This run uses the ASAP7 PDK with modified .lib files. The gates' delay, capacitance and power values were changed, so the results differ from those of the original ASAP7. The other PDK files (.lef, .gds, wire RC) are unchanged.

**config.mk**
```make
export PLATFORM = asap7
export DESIGN_NAME = button_conditioner_flat
export DESIGN_NICKNAME = d
export VERILOG_FILES = /design/src/rtl/mult_io_pkg.sv /design/src/rtl/button_conditioner_if.sv /design/src/rtl/button_conditioner_debounce_fsm.sv /design/src/rtl/button_conditioner.sv /design/src/flat_wrapper.sv
export SDC_FILE = /design/constraint.sdc
export NUM_CORES = 1
export LEC_CHECK = 0
export BUFFER_PORTS_ARGS = -buffer_cell BUFx3_ASAP7_75t_R
export CAP_MARGIN = 10
export CORE_ASPECT_RATIO = 1.25
export CORE_MARGIN = 1.5
export CORE_UTILIZATION = 61
export CORNER = TC
export CTS_CLUSTER_DIAMETER = 8
export DETAILED_ROUTE_END_ITERATION = 16
export GPL_TIMING_DRIVEN = 1
export PLACE_DENSITY = 0.92
export SLEW_MARGIN = 0
export SYNTH_ARGS = -nofsm -noshare
export SYNTH_HDL_FRONTEND = slang
export SYNTH_SLANG_ARGS = --single-unit
export TC_NLDM_LIB_FILES = /design/modified/asap7sc7p5t_AO_RVT_TT_nldm_211120.lib /design/modified/asap7sc7p5t_INVBUF_RVT_TT_nldm_220122.lib /design/modified/asap7sc7p5t_OA_RVT_TT_nldm_211120.lib /design/modified/asap7sc7p5t_SIMPLE_RVT_TT_nldm_211120.lib /design/modified/asap7sc7p5t_SEQ_RVT_TT_nldm_220123.lib
```
**constraint.sdc**
```tcl
# times in ps, capacitances in fF
create_clock -name clk -period 364 [get_ports clk]
set_input_delay 18.2 -clock clk [delete_from_list [all_inputs] [get_ports clk]]
set_output_delay 18.2 -clock clk [all_outputs]
set_load 5 [all_outputs]
```
**src/rtl/mult_io_pkg.sv**
```systemverilog
// Shared definitions for the radix-4 multiplier board I/O front end.
package mult_io_pkg;

    typedef enum logic [1:0] {
        REL   = 2'd0,
        CHK_P = 2'd1,
        PRS   = 2'd2,
        CHK_R = 2'd3
    } deb_state_t;

    localparam int BTN_START  = 0;
    localparam int BTN_GETA   = 1;
    localparam int BTN_GETB   = 2;
    localparam int BTN_PUTOUT = 3;

    // 1 ms at a 50 MHz system clock
    localparam int DEBOUNCE_CYCLES_DEFAULT = 50000;

endpackage

```
**src/rtl/button_conditioner_if.sv**
```systemverilog
// Board-side button/switch bundle: raw pads in, conditioned levels and pulses out.
interface button_conditioner_if #(
    parameter int NUM_BTN = 4,
    parameter int SW_W    = 8
) ();

    logic [NUM_BTN-1:0] btn_raw;
    logic [SW_W-1:0]    sw_raw;
    logic [NUM_BTN-1:0] btn_level;
    logic [NUM_BTN-1:0] btn_press;
    logic [NUM_BTN-1:0] btn_release;
    logic [SW_W-1:0]    sw_sync;

    modport master (
        output btn_raw,
        output sw_raw,
        input  btn_level,
        input  btn_press,
        input  btn_release,
        input  sw_sync
    );

    modport slave (
        input  btn_raw,
        input  sw_raw,
        output btn_level,
        output btn_press,
        output btn_release,
        output sw_sync
    );

endinterface

```
**src/rtl/button_conditioner_debounce_fsm.sv**
```systemverilog
// One button: optional inversion, multi-flop synchroniser, counted debounce FSM
// with registered level and press/release pulses.
module debounce_fsm
    import mult_io_pkg::*;
#(
    parameter int SYNC_STAGES     = 2,
    parameter int DEBOUNCE_CYCLES = DEBOUNCE_CYCLES_DEFAULT,
    parameter bit BTN_ACTIVE_LOW  = 1'b1
) (
    input  logic clk,
    input  logic rst,
    input  logic i_raw,
    output logic o_level,
    output logic o_press,
    output logic o_release
);

    localparam int CNT_W = $clog2(DEBOUNCE_CYCLES);
    localparam logic [CNT_W-1:0] CNT_LAST = CNT_W'(DEBOUNCE_CYCLES - 1);
    localparam logic [CNT_W-1:0] CNT_ONE  = CNT_W'(1);

    logic                   w_in;
    logic                   w_synced;
    logic [SYNC_STAGES-1:0] r_sync;
    deb_state_t             r_state;
    logic [CNT_W-1:0]       r_cnt;
    logic                   r_level;
    logic                   r_press;
    logic                   r_release;

    // Normalise to 1 = pressed so the synchroniser resets to the released value
    assign w_in     = BTN_ACTIVE_LOW ? ~i_raw : i_raw;
    assign w_synced = r_sync[SYNC_STAGES-1];

    always_ff @(posedge clk or negedge rst) begin
        if (!rst) begin
            r_sync <= '0;
        end else begin
            r_sync <= {r_sync[SYNC_STAGES-2:0], w_in};
        end
    end

    always_ff @(posedge clk or negedge rst) begin
        if (!rst) begin
            r_state   <= REL;
            r_cnt     <= '0;
            r_level   <= 1'b0;
            r_press   <= 1'b0;
            r_release <= 1'b0;
        end else begin
            r_press   <= 1'b0;
            r_release <= 1'b0;
            case (r_state)
                REL: begin
                    r_cnt <= '0;
                    if (w_synced) r_state <= CHK_P;
                end
                CHK_P: begin
                    if (!w_synced) begin
                        r_state <= REL;
                        r_cnt   <= '0;
                    end else if (r_cnt == CNT_LAST) begin
                        r_state <= PRS;
                        r_cnt   <= '0;
                        r_level <= 1'b1;
                        r_press <= 1'b1;
                    end else begin
                        r_cnt <= r_cnt + CNT_ONE;
                    end
                end
                PRS: begin
                    r_cnt <= '0;
                    if (!w_synced) r_state <= CHK_R;
                end
                CHK_R: begin
                    if (w_synced) begin
                        r_state <= PRS;
                        r_cnt   <= '0;
                    end else if (r_cnt == CNT_LAST) begin
                        r_state   <= REL;
                        r_cnt     <= '0;
                        r_level   <= 1'b0;
                        r_release <= 1'b1;
                    end else begin
                        r_cnt <= r_cnt + CNT_ONE;
                    end
                end
                default: begin
                    r_state <= REL;
                    r_cnt   <= '0;
                    r_level <= 1'b0;
                end
            endcase
        end
    end

    assign o_level   = r_level;
    assign o_press   = r_press;
    assign o_release = r_release;

endmodule

```
**src/rtl/button_conditioner.sv**
```systemverilog
// Multiplier input front end: per-button debounce instances plus a plain
// synchroniser for the operand data switches.
module button_conditioner
    import mult_io_pkg::*;
#(
    parameter int NUM_BTN         = 4,
    parameter int SW_W            = 8,
    parameter int SYNC_STAGES     = 2,
    parameter int DEBOUNCE_CYCLES = DEBOUNCE_CYCLES_DEFAULT,
    parameter bit BTN_ACTIVE_LOW  = 1'b1
) (
    input logic                 clk,
    input logic                 rst,
    button_conditioner_if.slave bus
);

    logic [NUM_BTN-1:0] w_level;
    logic [NUM_BTN-1:0] w_press;
    logic [NUM_BTN-1:0] w_release;
    logic [SW_W-1:0]    r_sw [SYNC_STAGES];

    for (genvar g = 0; g < NUM_BTN; g++) begin : g_btn
        debounce_fsm #(
            .SYNC_STAGES     (SYNC_STAGES),
            .DEBOUNCE_CYCLES (DEBOUNCE_CYCLES),
            .BTN_ACTIVE_LOW  (BTN_ACTIVE_LOW)
        ) u_deb (
            .clk       (clk),
            .rst       (rst),
            .i_raw     (bus.btn_raw[g]),
            .o_level   (w_level[g]),
            .o_press   (w_press[g]),
            .o_release (w_release[g])
        );
    end

    // Switches are only synchronised; the controller's load strobes qualify capture
    always_ff @(posedge clk or negedge rst) begin
        if (!rst) begin
            for (int i = 0; i < SYNC_STAGES; i++) r_sw[i] <= '0;
        end else begin
            r_sw[0] <= bus.sw_raw;
            for (int i = 1; i < SYNC_STAGES; i++) r_sw[i] <= r_sw[i-1];
        end
    end

    assign bus.btn_level   = w_level;
    assign bus.btn_press   = w_press;
    assign bus.btn_release = w_release;
    assign bus.sw_sync     = r_sw[SYNC_STAGES-1];

endmodule

```
**src/flat_wrapper.sv**
```systemverilog
// flat-port wrapper written by rule: the top's interface ports become plain ports
module button_conditioner_flat import mult_io_pkg::*;
#(
    parameter int NUM_BTN         = 4,
    parameter int SW_W            = 8,
    parameter int SYNC_STAGES     = 2,
    parameter int DEBOUNCE_CYCLES = DEBOUNCE_CYCLES_DEFAULT,
    parameter bit BTN_ACTIVE_LOW  = 1'b1
)
  (clk, rst, bus_btn_raw, bus_sw_raw, bus_btn_level, bus_btn_press, bus_btn_release, bus_sw_sync);
  button_conditioner_if #(.NUM_BTN(NUM_BTN), .SW_W(SW_W)) bus_i ();
  input logic clk;
  input logic rst;
  input wire logic [$bits(bus_i.btn_raw)-1:0] bus_btn_raw;
  input wire logic [$bits(bus_i.sw_raw)-1:0] bus_sw_raw;
  output wire logic [$bits(bus_i.btn_level)-1:0] bus_btn_level;
  output wire logic [$bits(bus_i.btn_press)-1:0] bus_btn_press;
  output wire logic [$bits(bus_i.btn_release)-1:0] bus_btn_release;
  output wire logic [$bits(bus_i.sw_sync)-1:0] bus_sw_sync;
  assign bus_i.btn_raw = bus_btn_raw;
  assign bus_i.sw_raw = bus_sw_raw;
  assign bus_btn_level = bus_i.btn_level;
  assign bus_btn_press = bus_i.btn_press;
  assign bus_btn_release = bus_i.btn_release;
  assign bus_sw_sync = bus_i.sw_sync;
  button_conditioner #(.NUM_BTN(NUM_BTN), .SW_W(SW_W), .SYNC_STAGES(SYNC_STAGES), .DEBOUNCE_CYCLES(DEBOUNCE_CYCLES), .BTN_ACTIVE_LOW(BTN_ACTIVE_LOW)) u_core (.clk(clk), .rst(rst), .bus(bus_i));
endmodule
```
**asap7_excerpts/config.mk**
```make
# Some lines of asap7/config.mk
# A value set with ?= is a default, which the design's own settings replace.
export DONT_USE_CELLS          = *x1p*_ASAP7* *xp*_ASAP7*
export DONT_USE_CELLS          += SDF* ICG*
export IO_PLACER_H             ?= M4
export IO_PLACER_V             ?= M5
export MIN_ROUTING_LAYER       ?= M2
export MIN_CLK_ROUTING_LAYER   ?= M4
export MAX_ROUTING_LAYER       ?= M7
```
**asap7_excerpts/tech.lef**
```lef
# Some lines of asap7/lef/asap7_tech_1x_201209.lef
LAYER M1
  TYPE ROUTING ;
  DIRECTION VERTICAL ;
  PITCH 0.036 ;
  WIDTH 0.018 ;
END M1
LAYER M2
  TYPE ROUTING ;
  DIRECTION HORIZONTAL ;
  WIDTH 0.018 ;
  PITCH 0.045 0.036 ;
END M2
LAYER M3
  TYPE ROUTING ;
  DIRECTION VERTICAL ;
  PITCH 0.036 ;
  WIDTH 0.018 ;
END M3
LAYER M4
  TYPE ROUTING ;
  DIRECTION HORIZONTAL ;
  PITCH 0.048 ;
  WIDTH 0.024 ;
END M4
LAYER M5
  TYPE ROUTING ;
  DIRECTION VERTICAL ;
  PITCH 0.048 ;
  WIDTH 0.024 ;
END M5
LAYER M6
  TYPE ROUTING ;
  DIRECTION HORIZONTAL ;
  PITCH 0.064 ;
  WIDTH 0.032 ;
END M6
LAYER M7
  TYPE ROUTING ;
  DIRECTION VERTICAL ;
  PITCH 0.064 ;
  WIDTH 0.032 ;
  TYPE ROUTING ;
  DIRECTION VERTICAL ;
END M7
# Some lines of asap7/lef/asap7sc7p5t_28_R_1x_220121a.lef
SITE asap7sc7p5t
  CLASS CORE ;
  SIZE 0.054 BY 0.270 ;
END asap7sc7p5t
```
**asap7_excerpts/setRC.tcl**
```tcl
# Some lines of asap7/setRC.tcl
# Resistance in kohm and capacitance in fF, per um of wire. Final timing uses extracted values instead.
set_layer_rc -layer M2 -resistance 4.62311E-02 -capacitance 1.84542E-01
set_layer_rc -layer M3 -resistance 3.63251E-02 -capacitance 1.53955E-01
set_layer_rc -layer M4 -resistance 2.03083E-02 -capacitance 1.89434E-01
set_layer_rc -layer M5 -resistance 1.93005E-02 -capacitance 1.71593E-01
set_layer_rc -layer M6 -resistance 1.18619E-02 -capacitance 1.76146E-01
set_layer_rc -layer M7 -resistance 1.25311E-02 -capacitance 1.47030E-01
set_wire_rc -signal -resistance 3.23151E-02 -capacitance 1.73323E-01
set_wire_rc -clock -resistance 5.13971E-02 -capacitance 1.44549E-01
```
**asap7_excerpts/modified/cells.lib**
```liberty
/* modified .lib: these are not the original PDK's values */
/* An excerpt, not the whole library; the values are the modified ones that the flow read. It holds,
   for a selection of cell families, the type with the most instances after synthesis of the first
   run. Some cells of the worst setup path after layout of the first run are included. Delay tables
   are given for some arcs of that path, cut to the rows and columns near its slews and loads. Where
   several tables fit an arc's edges, the slowest sets its delay; tables that set no delay on this
   path are left out. Further tables are examples, with their first few index points only. Units and
   nominal conditions, the same in each file, are given once. Everything else is left out. */
/* /design/modified/asap7sc7p5t_AO_RVT_TT_nldm_211120.lib (modified) */
library (asap7sc7p5t_AO_RVT_TT_nldm_211120) {
  delay_model : table_lookup;
  capacitive_load_unit (1,ff);
  leakage_power_unit : "1pW";
  time_unit : "1ps";
  voltage_unit : "1V";
  input_threshold_pct_fall : 50;
  input_threshold_pct_rise : 50;
  nom_voltage : 0.7;
  output_threshold_pct_fall : 50;
  output_threshold_pct_rise : 50;
  slew_lower_threshold_pct_fall : 10;
  slew_lower_threshold_pct_rise : 10;
  slew_upper_threshold_pct_fall : 90;
  slew_upper_threshold_pct_rise : 90;
  lu_table_template (delay_template_7x7_x1) {
    variable_1 : input_net_transition;
    variable_2 : total_output_net_capacitance;
  }
  cell (AO21x1_ASAP7_75t_R) {
    area : 0.08748;
    leakage_power () {
      value : 66.7332;
    }
    pin (Y) {
      direction : output;
      function : "(A1 * A2) + (B)";
      max_capacitance : 46.08;
      timing () {
        related_pin : "A1";
        timing_sense : positive_unate;
        timing_type : combinational;
        cell_rise (delay_template_7x7_x1) {
          index_1 ("5, 10");
          index_2 ("0.72, 1.44");
          values ( \
            "12.9579, 15.5013", \
            "13.819, 16.361" \
          );
        }
      }
    }
    pin (A1) {
      direction : input;
      capacitance : 0.372537;
      rise_capacitance : 0.372537;
      fall_capacitance : 0.366811;
    }
    pin (A2) {
      direction : input;
      capacitance : 0.381913;
      rise_capacitance : 0.381913;
      fall_capacitance : 0.381639;
    }
    pin (B) {
      direction : input;
      capacitance : 0.382394;
      rise_capacitance : 0.378222;
      fall_capacitance : 0.382394;
    }
  }
}
/* /design/modified/asap7sc7p5t_INVBUF_RVT_TT_nldm_220122.lib (modified) */
library (asap7sc7p5t_INVBUF_RVT_TT_nldm_211120) {
  lu_table_template (delay_template_7x7_x1) {
    variable_1 : input_net_transition;
    variable_2 : total_output_net_capacitance;
  }
  power_lut_template (power_template_7x7_x1) {
    variable_1 : input_transition_time;
    variable_2 : total_output_net_capacitance;
  }
  cell (BUFx2_ASAP7_75t_R) {
    area : 0.0729;
    leakage_power () {
      value : 137.79;
    }
    pin (Y) {
      direction : output;
      function : "A";
      max_capacitance : 92.16;
      timing () {
        related_pin : "A";
        timing_sense : positive_unate;
        timing_type : combinational;
        cell_rise (delay_template_7x7_x1) {
          index_1 ("5, 10, 20");
          index_2 ("1.44, 2.88, 5.76");
          values ( \
            "24.3375, 29.1025, 37.6889", \
            "26.8922, 31.5571, 40.3009", \
            "31.5349, 36.2313, 44.7798" \
          );
        }
      }
    }
    pin (A) {
      direction : input;
      capacitance : 0.416738;
      rise_capacitance : 0.416738;
      fall_capacitance : 0.416699;
    }
  }
  cell (INVx1_ASAP7_75t_R) {
    area : 0.04374;
    leakage_power () {
      value : 31.2069;
    }
    pin (Y) {
      direction : output;
      function : "!A";
      max_capacitance : 46.08;
      timing () {
        related_pin : "A";
        timing_sense : negative_unate;
        timing_type : combinational;
        cell_rise (delay_template_7x7_x1) {
          index_1 ("5, 10");
          index_2 ("0.72, 1.44, 2.88");
          values ( \
            "8.63394, 12.3016, 19.4694", \
            "10.8742, 14.5199, 21.6411" \
          );
        }
      }
      internal_power () {
        related_pin : "A";
        rise_power (power_template_7x7_x1) {
          index_1 ("5, 10, 20");
          index_2 ("0.72, 1.44, 2.88");
          values ( \
            "0.145891, 0.149708, 0.152287", \
            "0.139484, 0.143086, 0.144188", \
            "0.137238, 0.139514, 0.14404" \
          );
        }
      }
    }
    pin (A) {
      direction : input;
      capacitance : 0.502142;
      rise_capacitance : 0.502142;
      fall_capacitance : 0.501914;
    }
  }
}
/* /design/modified/asap7sc7p5t_OA_RVT_TT_nldm_211120.lib (modified) */
library (asap7sc7p5t_OA_RVT_TT_nldm_211120) {
  lu_table_template (delay_template_7x7_x1) {
    variable_1 : input_net_transition;
    variable_2 : total_output_net_capacitance;
  }
  cell (OA211x2_ASAP7_75t_R) {
    area : 0.11664;
    pin (Y) {
      direction : output;
      function : "(A1 * B * C) + (A2 * B * C)";
      max_capacitance : 92.16;
      timing () {
        related_pin : "C";
        timing_sense : positive_unate;
        timing_type : combinational;
        when : "(A1 * A2 * B)";
        cell_fall (delay_template_7x7_x1) {
          index_1 ("40, 80");
          index_2 ("1.44, 2.88, 5.76");
          values ( \
            "66.6972, 72.1484, 80.7907", \
            "85.8823, 91.4223, 100.08" \
          );
        }
      }
    }
    pin (A1) {
      direction : input;
      capacitance : 0.356307;
      rise_capacitance : 0.35268;
      fall_capacitance : 0.356307;
    }
    pin (A2) {
      direction : input;
      capacitance : 0.377343;
      rise_capacitance : 0.377155;
      fall_capacitance : 0.377343;
    }
    pin (B) {
      direction : input;
      capacitance : 0.287483;
      rise_capacitance : 0.287483;
      fall_capacitance : 0.282911;
    }
    pin (C) {
      direction : input;
      capacitance : 0.295251;
      rise_capacitance : 0.295251;
      fall_capacitance : 0.288975;
    }
  }
  cell (OA21x2_ASAP7_75t_R) {
    area : 0.10206;
    pin (Y) {
      direction : output;
      function : "(A1 * B) + (A2 * B)";
      max_capacitance : 92.16;
      timing () {
        related_pin : "A2";
        timing_sense : positive_unate;
        timing_type : combinational;
        cell_fall (delay_template_7x7_x1) {
          index_1 ("5, 10, 20");
          index_2 ("2.88, 5.76, 11.52");
          values ( \
            "36.4519, 44.1438, 57.6542", \
            "38.2936, 45.9663, 59.5161", \
            "42.5136, 50.2059, 63.7335" \
          );
        }
      }
    }
    pin (A1) {
      direction : input;
      capacitance : 0.404919;
      rise_capacitance : 0.399416;
      fall_capacitance : 0.404919;
    }
    pin (A2) {
      direction : input;
      capacitance : 0.42697;
      rise_capacitance : 0.426265;
      fall_capacitance : 0.42697;
    }
    pin (B) {
      direction : input;
      capacitance : 0.418037;
      rise_capacitance : 0.418037;
      fall_capacitance : 0.412531;
    }
  }
  cell (OAI21x1_ASAP7_75t_R) {
    area : 0.11664;
    leakage_power () {
      value : 79.8484;
    }
    pin (Y) {
      direction : output;
      function : "(!A1 * !A2) + (!B)";
      max_capacitance : 46.08;
    }
    pin (A1) {
      direction : input;
      capacitance : 0.812052;
      rise_capacitance : 0.812052;
      fall_capacitance : 0.800847;
    }
    pin (A2) {
      direction : input;
      capacitance : 0.695323;
      rise_capacitance : 0.695323;
      fall_capacitance : 0.695268;
    }
    pin (B) {
      direction : input;
      capacitance : 0.913004;
      rise_capacitance : 0.911442;
      fall_capacitance : 0.913004;
    }
  }
}
/* /design/modified/asap7sc7p5t_SIMPLE_RVT_TT_nldm_211120.lib (modified) */
library (asap7sc7p5t_SIMPLE_RVT_TT_nldm_211120) {
  lu_table_template (delay_template_7x7_x1) {
    variable_1 : input_net_transition;
    variable_2 : total_output_net_capacitance;
  }
  power_lut_template (power_template_7x7_x1) {
    variable_1 : input_transition_time;
    variable_2 : total_output_net_capacitance;
  }
  cell (AND3x1_ASAP7_75t_R) {
    area : 0.08748;
    leakage_power () {
      value : 79.6004;
    }
    pin (Y) {
      direction : output;
      function : "(A * B * C)";
      max_capacitance : 46.08;
      timing () {
        related_pin : "A";
        timing_sense : positive_unate;
        timing_type : combinational;
        cell_rise (delay_template_7x7_x1) {
          index_1 ("5, 10, 20");
          index_2 ("0.72, 1.44");
          values ( \
            "17.9606, 21.0622", \
            "19.0232, 22.1635", \
            "21.3734, 24.4235" \
          );
        }
      }
      internal_power () {
        related_pin : "C";
        rise_power (power_template_7x7_x1) {
          index_1 ("5, 10");
          index_2 ("0.72, 1.44, 2.88");
          values ( \
            "0.147109, 0.153526, 0.160424", \
            "0.142272, 0.148395, 0.155333" \
          );
        }
      }
    }
    pin (A) {
      direction : input;
      capacitance : 0.471804;
      rise_capacitance : 0.471282;
      fall_capacitance : 0.471804;
    }
    pin (B) {
      direction : input;
      capacitance : 0.442412;
      rise_capacitance : 0.442412;
      fall_capacitance : 0.432881;
    }
    pin (C) {
      direction : input;
      capacitance : 0.441832;
      rise_capacitance : 0.441832;
      fall_capacitance : 0.431422;
    }
  }
  cell (NAND2x1_ASAP7_75t_R) {
    area : 0.08748;
    leakage_power () {
      value : 58.3907;
    }
    pin (Y) {
      direction : output;
      function : "(!A) + (!B)";
      max_capacitance : 46.08;
      timing () {
        related_pin : "A";
        timing_sense : negative_unate;
        timing_type : combinational;
        cell_rise (delay_template_7x7_x1) {
          index_1 ("5, 10, 20");
          index_2 ("0.72, 1.44");
          values ( \
            "15.1506, 19.4783", \
            "17.655, 22.1248", \
            "22.996, 27.3816" \
          );
        }
      }
    }
    pin (A) {
      direction : input;
      capacitance : 0.722834;
      rise_capacitance : 0.722834;
      fall_capacitance : 0.696399;
    }
    pin (B) {
      direction : input;
      capacitance : 0.722942;
      rise_capacitance : 0.721855;
      fall_capacitance : 0.722942;
    }
  }
  cell (NOR2x1_ASAP7_75t_R) {
    area : 0.08748;
    leakage_power () {
      value : 45.1345;
    }
    pin (Y) {
      direction : output;
      function : "(!A * !B)";
      max_capacitance : 46.08;
      timing () {
        related_pin : "A";
        timing_sense : negative_unate;
        timing_type : combinational;
        cell_rise (delay_template_7x7_x1) {
          index_1 ("5, 10");
          index_2 ("0.72, 1.44, 2.88");
          values ( \
            "11.7751, 15.3347, 22.3472", \
            "13.6828, 17.2705, 24.3194" \
          );
        }
      }
    }
    pin (A) {
      direction : input;
      capacitance : 1.00136;
      rise_capacitance : 0.963743;
      fall_capacitance : 1.00136;
    }
    pin (B) {
      direction : input;
      capacitance : 1.01718;
      rise_capacitance : 1.01718;
      fall_capacitance : 1.01471;
    }
  }
  cell (OR4x1_ASAP7_75t_R) {
    area : 0.10206;
    leakage_power () {
      value : 90.6034;
    }
    pin (Y) {
      direction : output;
      function : "(A) + (B) + (C) + (D)";
      max_capacitance : 46.08;
      timing () {
        related_pin : "D";
        timing_sense : positive_unate;
        timing_type : combinational;
        cell_fall (delay_template_7x7_x1) {
          index_1 ("40, 80");
          index_2 ("5.76, 11.52, 23.04");
          values ( \
            "49.1219, 64.0973, 92.7496", \
            "53.2752, 68.3844, 97.0611" \
          );
        }
      }
    }
    pin (A) {
      direction : input;
      capacitance : 0.554443;
      rise_capacitance : 0.554443;
      fall_capacitance : 0.551023;
    }
    pin (B) {
      direction : input;
      capacitance : 0.513225;
      rise_capacitance : 0.503199;
      fall_capacitance : 0.513225;
    }
    pin (C) {
      direction : input;
      capacitance : 0.509433;
      rise_capacitance : 0.499437;
      fall_capacitance : 0.509433;
    }
    pin (D) {
      direction : input;
      capacitance : 0.527526;
      rise_capacitance : 0.515957;
      fall_capacitance : 0.527526;
    }
  }
  cell (OR5x1_ASAP7_75t_R) {
    area : 0.11664;
    pin (Y) {
      direction : output;
      function : "(A) + (B) + (C) + (D) + (E)";
      max_capacitance : 46.08;
      timing () {
        related_pin : "E";
        timing_sense : positive_unate;
        timing_type : combinational;
        cell_fall (delay_template_7x7_x1) {
          index_1 ("40, 80, 160");
          index_2 ("0.72, 1.44");
          values ( \
            "39.2505, 42.7008", \
            "42.9344, 46.4485", \
            "47.6651, 51.341" \
          );
        }
      }
    }
    pin (A) {
      direction : input;
      capacitance : 0.480495;
      rise_capacitance : 0.480495;
      fall_capacitance : 0.479226;
    }
    pin (B) {
      direction : input;
      capacitance : 0.43679;
      rise_capacitance : 0.426085;
      fall_capacitance : 0.43679;
    }
    pin (C) {
      direction : input;
      capacitance : 0.435246;
      rise_capacitance : 0.424233;
      fall_capacitance : 0.435246;
    }
    pin (D) {
      direction : input;
      capacitance : 0.435831;
      rise_capacitance : 0.425048;
      fall_capacitance : 0.435831;
    }
    pin (E) {
      direction : input;
      capacitance : 0.470528;
      rise_capacitance : 0.458963;
      fall_capacitance : 0.470528;
    }
  }
  cell (TIEHIx1_ASAP7_75t_R) {
    area : 0.04374;
    leakage_power () {
      value : 0.57871;
    }
    pin (H) {
      direction : output;
      function : "1";
    }
  }
  cell (XOR2x2_ASAP7_75t_R) {
    area : 0.16038;
    leakage_power () {
      value : 160.328;
    }
    pin (Y) {
      direction : output;
      function : "(A * !B) + (!A * B)";
      max_capacitance : 92.16;
      timing () {
        related_pin : "A";
        timing_sense : positive_unate;
        timing_type : combinational;
        when : "!B";
        cell_rise (delay_template_7x7_x1) {
          index_1 ("5, 10, 20");
          index_2 ("1.44, 2.88, 5.76");
          values ( \
            "27.9968, 32.7449, 40.8824", \
            "29.4629, 34.2077, 42.3451", \
            "32.1814, 36.9041, 45.0131" \
          );
        }
      }
    }
    pin (A) {
      direction : input;
      capacitance : 0.727461;
      rise_capacitance : 0.662926;
      fall_capacitance : 0.727461;
    }
    pin (B) {
      direction : input;
      capacitance : 0.767904;
      rise_capacitance : 0.767904;
      fall_capacitance : 0.761826;
    }
  }
}
/* /design/modified/asap7sc7p5t_SEQ_RVT_TT_nldm_220123.lib (modified) */
library (asap7sc7p5t_SEQ_RVT_TT_nldm_220123) {
  lu_table_template (delay_template_7x7) {
    variable_1 : input_net_transition;
    variable_2 : total_output_net_capacitance;
  }
  power_lut_template (passive_power_template_7x1) {
    variable_1 : input_transition_time;
  }
  cell (DFFASRHQNx1_ASAP7_75t_R) {
    area : 0.37908;
    leakage_power () {
      value : 155.82;
    }
    pin (QN) {
      direction : output;
      function : "IQN";
      max_capacitance : 46.08;
      timing () {
        related_pin : "CLK";
        timing_sense : non_unate;
        timing_type : rising_edge;
        cell_fall (delay_template_7x7) {
          index_1 ("20, 40");
          index_2 ("2.88, 5.76");
          values ( \
            "96.1672, 114.031", \
            "103.705, 121.575" \
          );
        }
      }
    }
    pin (CLK) {
      direction : input;
      capacitance : 0.379577;
      rise_capacitance : 0.379577;
      fall_capacitance : 0.378099;
      internal_power () {
        when : "(!D * !RESETN * !SETN * !QN)";
        rise_power (passive_power_template_7x1) {
          index_1 ("5, 10");
          values ( \
            "0.445913, 0.44106" \
          );
        }
      }
    }
    pin (D) {
      direction : input;
      capacitance : 0.460577;
      rise_capacitance : 0.460577;
      fall_capacitance : 0.458179;
    }
    pin (RESETN) {
      direction : input;
      capacitance : 0.606628;
      rise_capacitance : 0.606628;
      fall_capacitance : 0.604606;
    }
    pin (SETN) {
      direction : input;
      capacitance : 0.885149;
      rise_capacitance : 0.883337;
      fall_capacitance : 0.885149;
    }
    ff (IQN,IQNN) {
      clear : "!SETN";
      clocked_on : "CLK";
      next_state : "!D";
      preset : "!RESETN";
    }
  }
}
```
The following results are with the modified .lib, not the original.
## Use of the excerpt's cells after synthesis of the first run

Cells by type:

| cell | count | area (um^2) |
|---|---|---|
| DFFASRHQNx1 | 108 | 40.941 |
| INVx1 | 70 | 3.062 |
| AND3x1 | 48 | 4.199 |
| BUFx2 | 35 | 2.552 |
| OR4x1 | 29 | 2.960 |
| NAND2x1 | 27 | 2.362 |
| OAI21x1 | 19 | 2.216 |
| NOR2x1 | 14 | 1.225 |
| OR5x1 | 11 | 1.283 |
| XOR2x2 | 10 | 1.604 |
| OA211x2 | 9 | 1.050 |
| AO21x1 | 7 | 0.612 |
| OA21x2 | 6 | 0.612 |
| TIEHIx1 | 1 | 0.044 |
| types not in the excerpt (14) | 95 | 10.498 |
| total | 489 | 75.218 |

## Slew, load and delay along the final worst setup path of the first run

Loads are pin plus wire capacitance. Wire resistance can move a delay away from a plain table lookup.

| launch | value |
|---|---|
| kind | reg2reg |
| launch clock arrival | 92.4 ps |

Arcs:

| cell | pins | edge in and out | input wire delay (ps) | slew at the input (ps) | load (fF) | arc delay (ps) | output arrival (ps) |
|---|---|---|---|---|---|---|---|
| DFFASRHQNx1 | CLK to QN | rise to fall | 0.0 | 37.0 | 3.37 | 105.4 | 197.8 |
| OR4x1 | D to Y | fall to fall | 0.3 | 56.0 | 7.19 | 53.8 | 252.0 |
| OR5x1 | E to Y | fall to fall | 0.7 | 46.1 | 1.21 | 42.1 | 294.7 |
| OA21x2 | A2 to Y | fall to fall | 0.1 | 15.6 | 7.85 | 52.6 | 347.4 |
| OA211x2 | C to Y | fall to fall | 1.5 | 46.2 | 0.70 | 66.9 | 415.8 |

| end of the path | value |
|---|---|
| arrival time | 415.8 ps |
| data required time | 452.8 ps |
| path slack | 36.9 ps |

The following results are with the modified .lib, not the original.
==> results of run 1 <==
per-layer routing:
layer,wire [µm],part of all wire [%],vias up
M7,0,0,-
M6,0,0,0
M5,36,2.9,0
M4,115,9.3,30
M3,681,55,293
M2,410,33,2677
M1,-,-,1823
worst max-delay path: stages (launching register included):
cell,delay [ps]
DFFASRHQNx1,105
OR4x1,54
OR5x1,42
OA21x2,53
OA211x2,67
Yosys cell counts:
library cell,count,area share [%]
AND2x2,21,2.4
AND3x1,48,5.6
AND4x1,6,0.81
AND5x1,3,0.47
AO21x1,7,0.81
AO31x2,2,0.62
AOI211x1,1,0.23
AOI21x1,1,0.16
BUFx2,35,3.4
BUFx3,7,0.81
BUFx6f,3,0.58
DFFASRHQNx1,108,54
INVx1,70,4.1
NAND2x1,27,3.1
NAND3x1,1,0.21
NOR2x1,14,1.6
NOR3x1,6,1.3
OA211x2,9,1.4
OA21x2,6,0.81
OA31x2,2,0.58
OAI21x1,19,2.9
OR2x2,6,0.70
OR3x1,27,3.1
OR4x1,29,3.9
OR5x1,11,1.7
TIEHIx1,1,0.058
XNOR2x2,9,1.9
XOR2x2,10,2.1
sequential cells by signal (all words and copies together) (netlist names):
signal	cells
u_core.g_btn.u_deb.o_level	4
u_core.bus.sw_sync	8
u_core.g_btn.u_deb.r_cnt	64
u_core.g_btn.u_deb.o_release	4
u_core.g_btn.u_deb.r_sync	8
u_core.g_btn.u_deb.o_press	4
u_core.g_btn.u_deb.r_state	8
u_core.r_sw	8
report_power, final:
| group | leakage [nW] | internal, mW | switching (mW) |
|---|---|---|---|
| combinational | 30.2 | 0.0226 | 0.0239 |
| sequential | 8.82 | 0.362 | 0.00426 |
| clock | 1.66 | 0.0709 | 0.0983 |
area by class of cell:
cell class,instances,share of cell area (%)
Clock buffer,11,1.32
Clock inverter,5,0.483
Inverter,70,3.50
Multi-Input combinational cell,265,31.5
Sequential cell,108,46.8
Tap cell,90,3.00
Tie cell,108,5.40
Timing Repair Buffer,88,8.06
path summary, 6_finish.rpt:
| path | to | slack (ps) |
|---|---|---|
| min | u_core.g_btn[3].u_deb.r_cnt[1] | 13 |
| max reg2reg | u_core.g_btn[2].u_deb.r_cnt[12] | 37 |
| max in group asynchronous | u_core.g_btn[0].u_deb.r_cnt[8] | 250 |
| min in group clk | u_core.r_sw[14] | 16 |
| min reg2reg | u_core.bus.sw_sync[7] | 58 |
| max | u_core.g_btn[2].u_deb.r_cnt[12] | 37 |
per-stage QoR:
stage | util (%) | power [mW] | cells
floorplan | - | 0.403 | 596
global placement | 68.5 | 0.414 | 677
detailed placement | 68.5 | 0.415 | 677
CTS | 72.9 | 0.583 | 745
global route | 72.9 | 0.597 | 745
finish | 72.9 | 0.582 | 745
cell families (layout without fill, tap and decap cells):
group / after synthesis / after routing / synth area share (%)
AO/OA/AOI/OAI: 47 / 47 / 7.56
XOR/XNOR: 19 / 19 / 4.05
buffers and inverters: 115 / 174 / 8.86
flip-flops: 108 / 108 / 54.4
other: 1 / 108 / 0.0582
AND/OR/NAND/NOR: 199 / 199 / 25.0
repair_timing:
item                                   in CTS  in global routing
endpoints found under the hold margin      55                  0
gates resized for setup                     0                  0
hold buffers                               52                  0
==> flow_metrics.py, run 1 <==
metrics = {
    "run_status": {
        "status": "complete, no violations",
    },
    "global_routing": {
        "grt_pass1_wl_um": 2100,
        "grt-busiest-layer": "M2",
        "grtUsageTotal_pct": 7.87,
        "m3_usage_pct": 16.3,
        "grt_pass1_vias": 4489,
        "grtUsagem4_pct": 1.97,
        "grt_overflow_total": 0,
        "grt_max_degree": 44,
        "gr-usage-m2_pct": 17.4,
    },
    "timing": {
        "layout_setup_ws_ps": 36.9,
        "post-route-min-period_ps": 327,
        "period_share_pct": 89.9,
        "rsz0062_at_grt": "false",
        "setup_viol_count_final": 0,
        "setup_tns_ps": 0,
        "relSlewSlack_pct": 28.3,
        "hold_viol": 0,
        "holdWs_ps": 13.4,
        "finClkSkew_ps": 5.89,
        "worst-slew-pin-transition_ps": 230,
        "fmaxAchievable_ghz": 3.06,
        "slew_viol_final": 0,
    },
    "layout": {
        "drive_gt1_share_pct": 25.8,
        "nets": 664,
        "antenna_cells": 0,
        "area_growth_pct": 16.4,
        "register_area_um2": 40.9,
        "n_fill_cell": 524,
        "fin_area_um2": 87.6,
        "multi_input_area_um2": 27.6,
        "mostFrequentLayoutCells": "DFFASRHQNx1 (108), TIEHIx1 (108), INVx1 (70)",
    },
    "detailed_routing": {
        "ant_nets": 0,
        "dr.pass1.iters": 4,
        "viasPerCell": 6.47,
        "drt_iter0_drc": 238,
        "drc_errors": 0,
        "wl_per_cell_um": 1.67,
        "via_count": 4823,
        "wirelength_um": 1240,
    },
    "floorplan": {
        "dieArea_um2": 199,
        "fp.dieW_um": 12.9,
        "die_h_um": 15.4,
        "start_util_pct": 62.6,
        "io_pins": 34,
        "coreArea_um2": 120,
        "std_cell_rows": 45,
    },
    "setup_path": {
        "required_ps": 453,
        "cp_max_fo": 14,
        "startpoint_type": "register",
        "worstSetupPathType": "reg -> reg",
        "crit_start": "u_core.g_btn[2].u_deb.r_cnt[0]",
        "cp.arrival_ps": 416,
        "worst_setup_path_end_kind": "register",
        "timing.rr.start": "u_core.g_btn[2].u_deb.r_cnt[0]",
        "ff2ff_path_depth": 4,
    },
    "clock_tree": {
        "htree_levels": 3,
        "cts_setup_buffers": 0,
        "clk_latency_ps": 94,
        "numClockSinks": 108,
        "cts_buffer_depth": 2,
        "clk_pin_slew_ps": 38,
        "cts_tree": "built",
        "numCtsBuffers": 9,
        "cts_root_buf": "BUFx4",
    },
    "pwr": {
        "p_leak_nw": 40.7,
        "ir_drop_uv": 3070,
        "power_density_mw_per_mm2": 6650,
    },
    "synth": {
        "synth_seq_area_share_pct": 54.4,
        "synth.ff_latch_count": 108,
        "postSynthAreaPerCell_um2": 0.154,
        "synthesis.area_um2": 75.2,
        "yosys_warnings": 1,
        "synth.distinct_cells": 28,
        "synthCells": 489,
    },
    "placed_design": {
        "dp_hpwl_um": 861,
        "dp_slack_ps": 48.8,
        "portBuffers": 33,
        "gp_congestion": 0.514,
        "dpl_cell_area_um2": 82.2,
    },
    "flow_run": {
        "drv_cap": 0,
    },
    "hold_path": {
        "min_path_type": "in -> async",
    },
}
Power figures use the tool's default switching activity.
==> run 2, diff against run 1 <==
--- a/config.mk
+++ b/config.mk
@@ -7,7 +7,6 @@
 export LEC_CHECK = 0
 export BUFFER_PORTS_ARGS = -buffer_cell BUFx3_ASAP7_75t_R
 export CAP_MARGIN = 10
-export CORE_ASPECT_RATIO = 1.25
 export CORE_MARGIN = 1.5
 export CORE_UTILIZATION = 61
 export CORNER = TC
==> constraint.sdc (replaced) <==
# times in ps, capacitances in fF
create_clock -name clk -period 364 [get_ports clk]
set_input_delay 18.2 -clock clk [delete_from_list [all_inputs] [get_ports clk]]
set_output_delay 18.2 -clock clk [all_outputs]
set_load 1 [all_outputs]
The following results are with the modified .lib, not the original.
==> run 2 against run 1 <==
Die area is 0.21% lower. Utilization hardly changed. Critical endpoint is now u_core.g_btn[0].u_deb.r_cnt[14]. Clock skew increased by 0.75 ps.
==> flow_metrics.py, run 2 (synthesis gave the netlist of run 1 again) <==
metrics = {
    "setup_path": {
        "startpoint_type": "register",
        "worstSetupPathType": "reg -> reg",
        "cp_max_fo": 12,
        "cp.arrival_ps": 397,
        "required_ps": 436,
        "worst_setup_path_end_kind": "register",
    },
    "placed_design": {
        "gp_congestion": 0.530,
        "dp_hpwl_um": 862,
        "dp_slack_ps": 48.1,
        "portBuffers": 33,
    },
    "pwr": {
        "ir_drop_uv": 4480,
        "p_leak_nw": 40.4,
        "p_total_mw": 0.575,
        "power_density_mw_per_mm2": 6600,
    },
    "layout": {
        "area_growth_pct": 15.9,
        "nets": 664,
        "register_area_um2": 40.9,
        "antenna_cells": 0,
        "mostFrequentLayoutCells": "DFFASRHQNx1 (108), TIEHIx1 (108), INVx1 (70)",
        "multi_input_area_um2": 27.6,
        "largest_register_ffs": 64,
        "drive_gt1_share_pct": 25.8,
        "n_fill_cell": 528,
        "top_register": "u_core.g_btn.u_deb.r_cnt",
    },
    "clock_tree": {
        "cts_buffer_depth": 2,
        "clk_latency_ps": 95,
        "cts_root_buf": "BUFx4",
        "clk_pin_slew_ps": 40,
        "cts_tree": "built",
        "numClockSinks": 108,
        "numCtsBuffers": 9,
        "cts.repair.resized": 0,
        "htree_levels": 3,
    },
    "floorplan": {
        "io_pins": 34,
        "std_cell_rows": 40,
        "dieArea_um2": 199,
        "coreArea_um2": 120,
        "fp.dieW_um": 14.1,
        "start_util_pct": 62.9,
        "die_h_um": 14.1,
    },
    "timing": {
        "fmaxAchievable_ghz": 3.08,
        "holdWs_ps": 13.2,
        "slew_viol_final": 0,
        "rsz0062_at_grt": "false",
        "period_share_pct": 89.3,
        "worst-slew-pin-transition_ps": 184,
        "finClkSkew_ps": 6.64,
        "setup_viol_count_final": 0,
        "layout_setup_ws_ps": 39.0,
        "hold_viol": 0,
        "relSlewSlack_pct": 42.5,
        "post-route-min-period_ps": 325,
        "setup_tns_ps": 0,
    },
    "detailed_routing": {
        "wl_per_cell_um": 1.66,
        "wirelength_um": 1220,
        "wl_m2_um": 403,
        "viasPerCell": 6.50,
        "m4RoutedLength_um": 136,
        "dr.pass1.iters": 4,
        "wl_m3_um": 658,
        "via_count": 4775,
        "ant_nets": 0,
        "drc_errors": 0,
        "drt_iter0_drc": 79,
    },
    "run_status": {
        "status": "complete, no violations",
    },
    "flow_run": {
        "drv_cap": 0,
    },
    "global_routing": {
        "grt_overflow_total": 0,
        "grt_max_degree": 44,
        "grtUsageTotal_pct": 7.71,
        "grt_pass1_wl_um": 2020,
        "grt_pass1_vias": 4375,
    },
    "hold_path": {
        "min_path_type": "in -> reg",
    },
}
run 2: per-layer routing:
metal | vias up | part of all wire [%] | track usage, %
M7 | - | 0 | 0
M6 | 0 | 0 | 0
M3 | 288 | 54 | 16.4
M5 | 0 | 1.6 | 1.50
M4 | 18 | 11 | 3.39
M2 | 2646 | 33 | 16.4
M1 | 1823 | - | -
run 2: worst paths after layout:
check                                                      start                              end  slack [ps]  cells past startpoint
worst min register to register   u_core.g_btn[3].u_deb.r_sync[0]  u_core.g_btn[3].u_deb.r_sync[1]          60                      1
worst max register to register  u_core.g_btn[0].u_deb.r_state[1]  u_core.g_btn[0].u_deb.r_cnt[14]          39                      4
worst min-delay path                               bus_sw_raw[7]                  u_core.r_sw[15]          13                      5
worst max-delay path            u_core.g_btn[0].u_deb.r_state[1]  u_core.g_btn[0].u_deb.r_cnt[14]          39                      4
max in group asynchronous                                    rst   u_core.g_btn[2].u_deb.r_cnt[5]         271                      5
min in group asynchronous                                    rst                  u_core.r_sw[14]          15                      5
run 2: where the power goes:
part	total, mW	internal (mW)	switching (mW)
sequential	0.366	0.362	0.00415
combinational	0.0442	0.0223	0.0218
clock	0.165	0.0638	0.101
run 2: layout make-up:
| cell class | instances | area share, % |
|---|---|---|
| multi-input combinational | 265 | 31.6 |
| clock buffer | 9 | 1.05 |
| timing repair buffer | 88 | 8.03 |
| tie | 108 | 5.42 |
| clock inverter | 7 | 0.719 |
| sequential | 108 | 47.0 |
| inverter | 70 | 3.51 |
| tap | 80 | 2.68 |
run 2: worst max-delay path, cell delays in order, from the launching register on:
cell and delay [ps]:
DFFASRHQNx1 105, XNOR2x2 61, NOR2x1 26, OA31x2 66, OA211x2 43
run 2: repair_timing:
| item | in CTS | in global routing |
|---|---|---|
| setup buffers | 0 | 0 |
| endpoints found under the hold margin | 47 | 0 |
| hold buffers | 52 | 0 |
run 2: metrics by stage:
stage          cell area, µm²  cells  utilization, %
2_1_floorplan            79.9    596               -
3_3_place_gp             81.8    667            68.5
3_5_place_dp             81.8    667            68.5
4_1_cts                  87.2    735            72.9
5_1_grt                  87.2    735            72.9
6_report                 87.2    735            72.9
